`src/rtl/ram_stream_pkg.sv`:
```
// Shared types and constants for the RAM stream reader.
// State encoding and output buffer depth.
package ram_stream_pkg;

    typedef enum logic [1:0] {
        IDLE  = 2'd0,
        RUN   = 2'd1,
        DRAIN = 2'd2,
        DONE  = 2'd3
    } state_e;

    localparam int FifoDepth = 2;
    localparam int OccWidth  = $clog2(FifoDepth + 1);

endpackage

```
`src/rtl/stream_fifo2.sv`:
```
// Two-entry output buffer; the head entry lives in its own register
// so head_data/head_last leave the block straight from flops.
module stream_fifo2
    import ram_stream_pkg::*;
#(
    parameter int DataWidth = 8
) (
    input  logic                 clk,
    input  logic                 reset_n,
    input  logic                 push,
    input  logic [DataWidth-1:0] push_data,
    input  logic                 push_last,
    input  logic                 pop,
    output logic                 head_valid,
    output logic [DataWidth-1:0] head_data,
    output logic                 head_last,
    output logic [OccWidth-1:0]  occupancy
);

    logic [DataWidth-1:0] tail_data;
    logic                 tail_last;
    logic [OccWidth-1:0]  occ_q;
    logic                 pop_ok;

    assign pop_ok     = pop && (occ_q != '0);
    assign head_valid = (occ_q != '0);
    assign occupancy  = occ_q;

    always_ff @(posedge clk) begin
        if (!reset_n) begin
            occ_q     <= '0;
            head_data <= '0;
            head_last <= 1'b0;
            tail_data <= '0;
            tail_last <= 1'b0;
        end else begin
            unique case ({push, pop_ok})
                2'b10: begin
                    if (occ_q == '0) begin
                        head_data <= push_data;
                        head_last <= push_last;
                    end else begin
                        tail_data <= push_data;
                        tail_last <= push_last;
                    end
                    occ_q <= occ_q + OccWidth'(1);
                end
                2'b01: begin
                    if (occ_q == OccWidth'(FifoDepth)) begin
                        head_data <= tail_data;
                        head_last <= tail_last;
                    end
                    occ_q <= occ_q - OccWidth'(1);
                end
                2'b11: begin
                    if (occ_q == OccWidth'(1)) begin
                        head_data <= push_data;
                        head_last <= push_last;
                    end else begin
                        head_data <= tail_data;
                        head_last <= tail_last;
                        tail_data <= push_data;
                        tail_last <= push_last;
                    end
                end
                default: begin
                end
            endcase
        end
    end

endmodule

```
`src/rtl/ram_stream_reader.sv`:
```
// Walks an address range on the RAM read port and streams the words out.
// Define RAM_STREAM_READER_WRAP_EN to wrap addresses at DataDepth.
module ram_stream_reader
    import ram_stream_pkg::*;
#(
    parameter int DataWidth  = 8,
    parameter int AddrWidth  = 10,
    parameter int DataDepth  = 1024,
    parameter int CountWidth = 11
) (
    input  logic                  clk,
    input  logic                  reset_n,
    input  logic                  cmd_valid,
    output logic                  cmd_ready,
    input  logic [AddrWidth-1:0]  cmd_addr,
    input  logic [CountWidth-1:0] cmd_count,
    output logic                  ram_read_en,
    output logic [AddrWidth-1:0]  ram_read_addr,
    input  logic [DataWidth-1:0]  ram_read_data,
    output logic                  out_valid,
    input  logic                  out_ready,
    output logic [DataWidth-1:0]  out_data,
    output logic                  out_last,
    output logic                  done
);

`ifdef RAM_STREAM_READER_WRAP_EN
    localparam bit WrapEn = 1'b1;
`else
    localparam bit WrapEn = 1'b0;
`endif

    localparam logic [AddrWidth-1:0] LastAddr =
        WrapEn ? AddrWidth'(DataDepth - 1) : '1;

    state_e                state_q;
    state_e                state_d;
    logic [AddrWidth-1:0]  addr_q;
    logic [AddrWidth-1:0]  addr_next;
    logic [CountWidth-1:0] remain_q;
    logic                  inflight_q;
    logic                  inflight_last_q;
    logic                  cmd_fire;
    logic                  issue;
    logic                  final_issue;
    logic                  pop;
    logic [OccWidth-1:0]   occ;
    logic [2:0]            pend;

    assign cmd_ready = reset_n && (state_q == IDLE);
    assign cmd_fire  = cmd_valid && cmd_ready;
    assign pop       = out_valid && out_ready;
    assign done      = reset_n && (state_q == DONE);

    // Issue is decided from registered occupancy and this cycle's pop,
    // which lets a 2-entry buffer sustain one word per cycle.
    assign pend        = 3'(occ) + 3'(inflight_q) - 3'(pop);
    assign issue       = reset_n && (state_q == RUN)
                         && (pend < 3'(FifoDepth));
    assign final_issue = issue && (remain_q == CountWidth'(1));

    assign addr_next     = (addr_q == LastAddr)
                           ? '0 : addr_q + AddrWidth'(1);
    assign ram_read_en   = issue;
    assign ram_read_addr = addr_q;

    always_comb begin
        state_d = state_q;
        unique case (state_q)
            IDLE: begin
                if (cmd_fire) begin
                    state_d = (cmd_count == '0) ? DONE : RUN;
                end
            end
            RUN: begin
                if (final_issue) begin
                    state_d = DRAIN;
                end
            end
            DRAIN: begin
                if (pop && out_last) begin
                    state_d = DONE;
                end
            end
            DONE: begin
                state_d = IDLE;
            end
            default: begin
                state_d = IDLE;
            end
        endcase
    end

    always_ff @(posedge clk) begin
        if (!reset_n) begin
            state_q         <= IDLE;
            addr_q          <= '0;
            remain_q        <= '0;
            inflight_q      <= 1'b0;
            inflight_last_q <= 1'b0;
        end else begin
            state_q         <= state_d;
            inflight_q      <= issue;
            inflight_last_q <= final_issue;
            if (cmd_fire) begin
                addr_q   <= cmd_addr;
                remain_q <= cmd_count;
            end else if (issue) begin
                addr_q   <= addr_next;
                remain_q <= remain_q - CountWidth'(1);
            end
        end
    end

    stream_fifo2 #(
        .DataWidth(DataWidth)
    ) u_fifo (
        .clk       (clk),
        .reset_n   (reset_n),
        .push      (inflight_q),
        .push_data (ram_read_data),
        .push_last (inflight_last_q),
        .pop       (pop),
        .head_valid(out_valid),
        .head_data (out_data),
        .head_last (out_last),
        .occupancy (occ)
    );

endmodule

```
`config.mk`:
```
export PLATFORM = ihp-sg13g2
export DESIGN_NAME = ram_stream_reader
export DESIGN_NICKNAME = d
export VERILOG_FILES = /design/src/rtl/ram_stream_pkg.sv /design/src/rtl/stream_fifo2.sv /design/src/rtl/ram_stream_reader.sv
export SDC_FILE = /design/constraint.sdc
export NUM_CORES = 1
export LEC_CHECK = 0
export BUFFER_PORTS_ARGS = -buffer_cell sg13g2_buf_2
export CAP_MARGIN = 40
export CORE_ASPECT_RATIO = 1.4
export CORE_MARGIN = 25
export CORE_UTILIZATION = 57
export DETAILED_ROUTE_END_ITERATION = 7
export PLACE_DENSITY = 0.83
export SKIP_LAST_GASP = 1
export SYNTH_ARGS = -nofsm -noshare
export SYNTH_HDL_FRONTEND = slang
export SYNTH_SLANG_ARGS = --single-unit
```
`constraint.sdc`:
```
create_clock -name clk -period 2.9 [get_ports clk]
set_input_delay 0.29 -clock clk [delete_from_list [all_inputs] [get_ports clk]]
set_output_delay 0.29 -clock clk [all_outputs]
set_load 0.005 [all_outputs]
```
==> out/results.tsv, run 1 <==
stage	metric	value	unit
setup_path	r2r_slack	1.41	ns
job	drv_cap	0	
synth	synth_area	4610	sq um
finish	area_growth	20.1	%
grt	grt_first_pass_wirelength	14.1	mm
cts	clk_latency	0.23	ns
floorplanning	fp.dieH	156	um
routing	drt_iter0_drc	168	
floorplanning	start_util	0.599	
cts	postCtsHoldBufs	0	
setup_path	crit_buf_inv	5	
setup_path	cp_max_fo	8	
finish	final_cell_mix	buf_2 (55), dfrbpq_1 (45), tiehi (45)	
setup_path	worst_setup_path_start_kind	flop	
setup_path	reg2reg_from	inflight_q$_SDFF_PN0_	
synth	avgSynthCellArea	16.8	sq um
setup_path	critPathTopFamily	buffers and inverters	
cts	cts_resized	0	
power_and_ir_drop	power_density	238	nW/um^2
routing	num_vias	2228	
run_status	status	finished clean	
power_and_ir_drop	power.switching	0.244	mW
place	globalplace.congestion	0.546	
finish	instances_no_fill	388	
timing	worstMarginPinSlew	0.377	ns
timing	finalSetupViolCount	0	
finish	layout.nets	420	
power_and_ir_drop	clkPwrFrac	0.192	
timing	tns	0	ns
timing	max_freq	567	MHz
cts	tritoncts	built	
cts	path_clk_slew	0.05	ns
setup_path	cpMostUsedCell	buf_1	
synth	synthCells	275	
grt	grt_usage	0.0647	
timing	fin_crit_sh	0.608	
place	place_ws	1.30	ns
synth	ys_seq_elements	45	
setup_path	cp.required	2.61	ns
floorplanning	fp.coreArea	7690	sq um
timing	rsz0062_at_grt	no	
routing	routedWlPerCell	23.1	um
synth	ys_warn_count	1	
floorplanning	die_area	19700	sq um
place	dpl.hpwl	7.22	mm
place	placed_cell_area	5390	sq um
place	port_buffers	55	
setup_path	cp-end-kind	output pin	
power_and_ir_drop	switching_share	0.185	
cts	h-tree-depth	3	
setup_path	critPathCapture	ram_read_en	
timing	finalCriticalPeriod	1.76	ns
cts	cts_setup_buffers	0	
setup_path	cp.arrival	1.47	ns
hold_path	whs_path_depth	2	
finish	fill_cells	384	
power_and_ir_drop	ir_drop	1.94	mV
timing	whs	0.262	ns
setup_path	r2r-end	ram_read_addr[3]$_SDFFE_PN0P_	
power_and_ir_drop	p_total	1.32	mW
timing	drv_fanout	0	
power_and_ir_drop	p_int	1.08	mW
timing	slew_viol_final	0	
grt	grt_pass1_vias	2184	
setup_path	cp.depth	8	
power_and_ir_drop	pwr-share-comb	0.121	
routing	firstDrtPassIters	4	
routing	drc	0	
timing	fin_ws	1.14	ns
timing	relSlewSlack	0.850	
finish	final_common_cell	buf_2	
setup_path	r2r_cells	9	
grt	antenna_found_initial	0	
finish	finalInstanceArea	5540	sq um
floorplanning	io_pins	56	
power_and_ir_drop	cellLeakagePower	158	nW
setup_path	crit_start	inflight_q$_SDFF_PN0_	
setup_path	critPathKind	reg -> out	
cts	numCtsBuffers	9	
grt	overflow	0	
setup_path	crit_chain	nor2b_1, o21ai_1, nand2_2, inv_4, buf_1, buf_1, buf_1, buf_2	
hold_path	holdCritPathClass	in -> reg	
grt	grt_start_max_net_pins	9	
floorplanning	rows	27	
floorplanning	die_w	126	um
routing	routed_wl	8.97	mm
power_and_ir_drop	power_frac_seq	0.687	
synth	synth-main-ff-cell	dfrbpq_1	
routing	ant_nets	0	
cts	cts_root_buf	buf_4	
cts	clock-sinks	45	
place	placedCellCount	376	
finish	utilization	0.720	
cts	clock_path_buffers	2	
finish	antenna_cells	0	
timing	clock-skew-final	0.00318	ns
setup_path	slowest_stage	dfrbpq_1	
floorplanning	num_tap_cells	0	
setup_path	cpPeakStageDelay	0.24	ns
routing	via_per_inst	5.74	
finish	drive_gt1_frac	0.180	
synth	synth.distinct_cells	36	
timing	finalHoldViolCount	0	
synth	synth-seq-area-share	0.478	
## cell usage after synthesis, types with 7 or more instances
cell type  number  area [sq um]
dfrbpq_1       45          2200
inv_1           8          43.5
nand3_1        17           154
nor2_1         21           152
buf_1          12          87.1
xor2_1          7           102
a21oi_1        15           136
a221oi_1        8           116
nor3_1         10          90.7
and2_1         17           154
mux2_1         18           327
o21ai_1        33           299
nand2b_1       10          90.7
## kinds of logic (layout without fill, tap and decap cells)
logic type	count (synthesis)	in the layout	synth area share
simple gates	110	110	0.226
compound gates	63	63	0.137
buf+inv	28	97	0.0532
other cells	1	45	0.00157
xor+xnor	9	9	0.0283
mux	19	19	0.0752
flops	45	45	0.478
## layout make-up
type                    count  area, sq um  share of cell area
clock buffers               9          131              0.0236
multi-input cells         201         2150               0.389
tie cells                  45          327              0.0590
repair buffers             76          651               0.118
flip-flops and latches     45         2200               0.398
clock inverters             3         16.3             0.00295
inverters                   9         54.4             0.00983
## flip-flops by register name, indices dropped and copies added, names as in the netlist
name and cells:
inflight_last_q 1, inflight_q 1, ram_read_addr 10, remain_q 11, state_q 2, u_fifo.head_data 8
u_fifo.head_last 1, u_fifo.occupancy 2, u_fifo.tail_data 8, u_fifo.tail_last 1
## metal layers
metal   vias to the layer above  GRT usage  wire [um]
Metal1                     1192          -          -
Metal2                      988      0.172       4910
Metal3                       48     0.0961       3750
Metal4                        0          0        310
Metal5                        -          0          0
## how the worst min path moves through the flow
| stage | startpoint | to | slack [ns] |
|---|---|---|---|
| after detailed placement | u_fifo.head_last$_SDFFE_PN0P_ | state_q[0]$_SDFFE_PN0P_ | 0.33 |
| final | reset_n | u_fifo.tail_last$_SDFFE_PN0P_ | 0.26 |
| after floorplan | u_fifo.head_last$_SDFFE_PN0P_ | state_q[0]$_SDFFE_PN0P_ | 0.29 |
| after global routing | cmd_addr[5] | ram_read_addr[5]$_SDFFE_PN0P_ | 0.24 |
| after global placement | u_fifo.head_last$_SDFFE_PN0P_ | state_q[0]$_SDFFE_PN0P_ | 0.31 |
| after CTS | reset_n | u_fifo.tail_last$_SDFFE_PN0P_ | 0.24 |
## power by group through the flow
stage               clock network (mW)  logic (mW)  registers, mW
global placement                     0       0.155          0.916
detailed placement                   0       0.158          0.917
CTS                              0.262       0.159          0.906
global route                     0.290       0.179          0.909
finish                           0.253       0.160          0.906
floorplan                            0       0.104          0.912
Note: power is estimated with default switching activity, not from simulation.
==> run 2: changes to the inputs <==
--- a/config.mk
+++ b/config.mk
@@ -5,13 +5,14 @@
 export SDC_FILE = /design/constraint.sdc
 export NUM_CORES = 1
 export LEC_CHECK = 0
+export ABC_AREA = 1
 export BUFFER_PORTS_ARGS = -buffer_cell sg13g2_buf_2
 export CAP_MARGIN = 40
 export CORE_ASPECT_RATIO = 1.4
 export CORE_MARGIN = 25
-export CORE_UTILIZATION = 57
+export CORE_UTILIZATION = 55
 export DETAILED_ROUTE_END_ITERATION = 7
-export PLACE_DENSITY = 0.83
+export PLACE_DENSITY = 0.81
 export SKIP_LAST_GASP = 1
 export SYNTH_ARGS = -nofsm -noshare
 export SYNTH_HDL_FRONTEND = slang
==> constraint.sdc (replaced) <==
create_clock -name clk -period 1.7 [get_ports clk]
set_input_delay 0.17 -clock clk [delete_from_list [all_inputs] [get_ports clk]]
set_output_delay 0.17 -clock clk [all_outputs]
set_load 0.005 [all_outputs]
==> run 2 against run 1 <==
Compared with the run above: combinational power grew to 4.9 times the previous value; sequential share of layout area is 0.42 points higher; cell count increased by 10%; clock skew is 0.0037 ns higher; routed wire length up 4.9%; clock power increased by 71%; die area rose by 1.2%; area after synthesis down 1.7%; final area decreased by 1.0%; register-to-register slack got worse by 1.2 ns; count of clock-buffer cells in the layout did not move; critical path type unchanged; largest power group unchanged; highest routed layer unchanged.
==> out/results.tsv, run 2 <==
stage	metric	value	unit	change
timing	max_freq	688	MHz	
synth	ys_seq_elements	45		unchanged
grt	grt_pass1_vias	2355		+7.8%
routing	routedWlPerCell	22.0	um	-4.9%
setup_path	critPathKind	reg -> out		
synth	synth.distinct_cells	30		-17%
cts	clk_latency	0.23	ns	about the same
power_and_ir_drop	cellLeakagePower	181	nW	+14%
place	globalplace.congestion	0.537		-1.5%
finish	area_growth	20.9	%	
setup_path	crit_buf_inv	3		-2
floorplanning	die_area	19900	sq um	+1.2%
timing	worstMarginPinSlew	0.283	ns	-0.0940 ns
setup_path	crit_chain	nand3_1, nand2_1, nand2_1, nand2_1, inv_1, buf_1, buf_2		
floorplanning	io_pins	56		unchanged
routing	via_per_inst	5.76		+0.34%
setup_path	cp-end-kind	output pin		
place	port_buffers	55		unchanged
setup_path	cpMostUsedCell	nand2_1		
power_and_ir_drop	power_density	542	nW/um^2	+130%
setup_path	slowest_stage	dfrbpq_1		
timing	tns	0	ns	unchanged
setup_path	cp.arrival	1.28	ns	-0.19 ns
cts	cts_root_buf	buf_4		
finish	layout.nets	460		+9.5%
setup_path	cpPeakStageDelay	0.23	ns	about the same
cts	path_clk_slew	0.04	ns	about the same
timing	slew_viol_final	0		unchanged
timing	fin_crit_sh	0.855		
synth	synth_area	4530	sq um	-1.7%
synth	synth-seq-area-share	0.487		+0.00823
timing	drv_fanout	0		unchanged
power_and_ir_drop	p_total	2.97	mW	+120%
routing	num_vias	2466		+11%
synth	synth_top_cell_by_area	dfrbpq_1		
routing	ant_nets	0		unchanged
job	drv_cap	0		unchanged
floorplanning	start_util	0.564		-0.0348
floorplanning	rows	28		+3.7%
cts	tritoncts	built		
setup_path	cp_max_fo	7		-1
floorplanning	num_tap_cells	0		unchanged
floorplanning	fp.coreArea	8030	sq um	+4.4%
finish	antenna_cells	0		unchanged
cts	cts_resized	0		unchanged
cts	h-tree-depth	3		unchanged
cts	postCtsHoldBufs	0		unchanged
cts	clock_path_buffers	2		unchanged
synth	synth-main-ff-cell	dfrbpq_1		
finish	largest_reg_flops	11		unchanged
grt	grt_start_max_net_pins	9		unchanged
finish	fill_cells	418		+8.9%
synth	synthCells	313		+14%
routing	drt_iter0_drc	214		+27%
timing	finalHoldViolCount	0		unchanged
finish	regMostFlops	remain_q		
synth	ys_warn_count	1		unchanged
cts	clock-sinks	45		unchanged
synth	yosys-top-cells-count	a21oi_1 (58), dfrbpq_1 (45), o21ai_1 (38)		
timing	rsz0062_at_grt	no		
floorplanning	fp.dieH	157	um	+0.64%
power_and_ir_drop	ir_drop	8.37	mV	+330%
finish	drive_gt1_frac	0.192		+0.0112
finish	final_cell_mix	a21oi_1 (58), buf_2 (55), dfrbpq_1 (45), tiehi (45), inv_1 (40)		
routing	routed_wl	9.41	mm	+4.9%
setup_path	critPathTopFamily	simple AND/OR/NAND/NOR gates		
timing	relSlewSlack	0.887		+0.0375
setup_path	worst_setup_path_start_kind	flop		
floorplanning	die_w	127	um	+0.56%
setup_path	cp.required	1.53	ns	-1.08 ns
synth	avgSynthCellArea	14.5	sq um	-14%
hold_path	holdCritPathClass	in -> reg		
grt	grt_first_pass_wirelength	14.9	mm	+5.5%
cts	numCtsBuffers	9		unchanged
grt	overflow	0		unchanged
place	dpl.hpwl	7.75	mm	+7.5%
synth	synth_most_common_cell	a21oi_1		
grt	grt_usage	0.0674		+0.00274
timing	finalSetupViolCount	0		unchanged
routing	firstDrtPassIters	4		unchanged
routing	drc	0		unchanged
timing	clock-skew-final	0.00691	ns	+0.00373 ns
grt	antenna_found_initial	0		unchanged
run_status	status	finished clean		
finish	final_common_cell	a21oi_1		
synth	yosysTopAreaCellShare	0.487		+0.00823
synth	synth_area_leaders	dfrbpq_1 (49%), a21oi_1 (12%), o21ai_1 (7.6%)		
timing	finalCriticalPeriod	1.45	ns	
cts	cts_setup_buffers	0		unchanged
==> run 2: kinds of logic after synthesis <==
group                     after synthesis  synth area share
AOI/OAI and AO/OA                     106             0.221
xor gates and xnor gates                2           0.00641
buffers and inverters                  59            0.0917
DFF                                    45             0.487
other                                   1           0.00160
and+or+nand+nor                       100             0.193
==> run 2: layout make-up <==
class                      instances  area, sq um  area share
inverter                          43          252      0.0460
timing repair buffer              75          644       0.118
clock inverter                     3         16.3     0.00298
sequential                        45         2200       0.402
tie                               45          327      0.0596
clock buffer                       9          131      0.0238
multi-input combinational        208         1900       0.347
==> run 2: through the flow <==
stage	cell area, sq um	std cells	utilization	setup slack (ns)	hold slack, ns
2_1_floorplan	4850	357	-	0.666	0.246
3_3_place_gp	5330	416	0.664	0.318	0.258
3_5_place_dp	5330	416	0.664	0.240	0.264
4_1_cts	5480	428	0.682	0.231	0.109
5_1_grt	5480	428	0.682	0.0789	0.104
6_report	5480	428	0.682	0.247	0.128
==> run 2: layer usage <==
layer	vias to the layer above	GRT usage	wire [um]	part of all wire
Metal1	1277	-	-	-
Metal2	1102	0.187	5100	0.54
Metal3	87	0.0938	3840	0.41
Metal4	0	0.000477	469	0.050
Metal5	-	0	0	0
==> run 2: tightest hold or removal path: stages <==
cell	delay [ns]
buf_2	0.06
inv_1	0.04
a21oi_1	0.05
==> run 2: worst paths after layout <==
kind                            slack, ns  cells after the start                             start                          endpoint
worst max-delay path                 0.25                      7  u_fifo.occupancy[0]$_SDFFE_PN0P_                       ram_read_en
worst min-delay path                 0.13                      3                  ram_read_data[1]  u_fifo.tail_data[1]$_SDFFE_PN0P_
worst max register to register       0.26                      8  u_fifo.occupancy[0]$_SDFFE_PN0P_     ram_read_addr[2]$_SDFFE_PN0P_
worst min register to register       0.27                      1         remain_q[10]$_SDFFE_PN0P_         remain_q[10]$_SDFFE_PN0P_
==> run 2: report_power, final <==
| part | switching (mW) | internal (mW) | total, mW |
|---|---|---|---|
| registers | 0.0916 | 1.67 | 1.76 |
| logic | 0.488 | 0.288 | 0.776 |
| clock network | 0.233 | 0.200 | 0.433 |
| total | 0.813 | 2.15 | 2.97 |
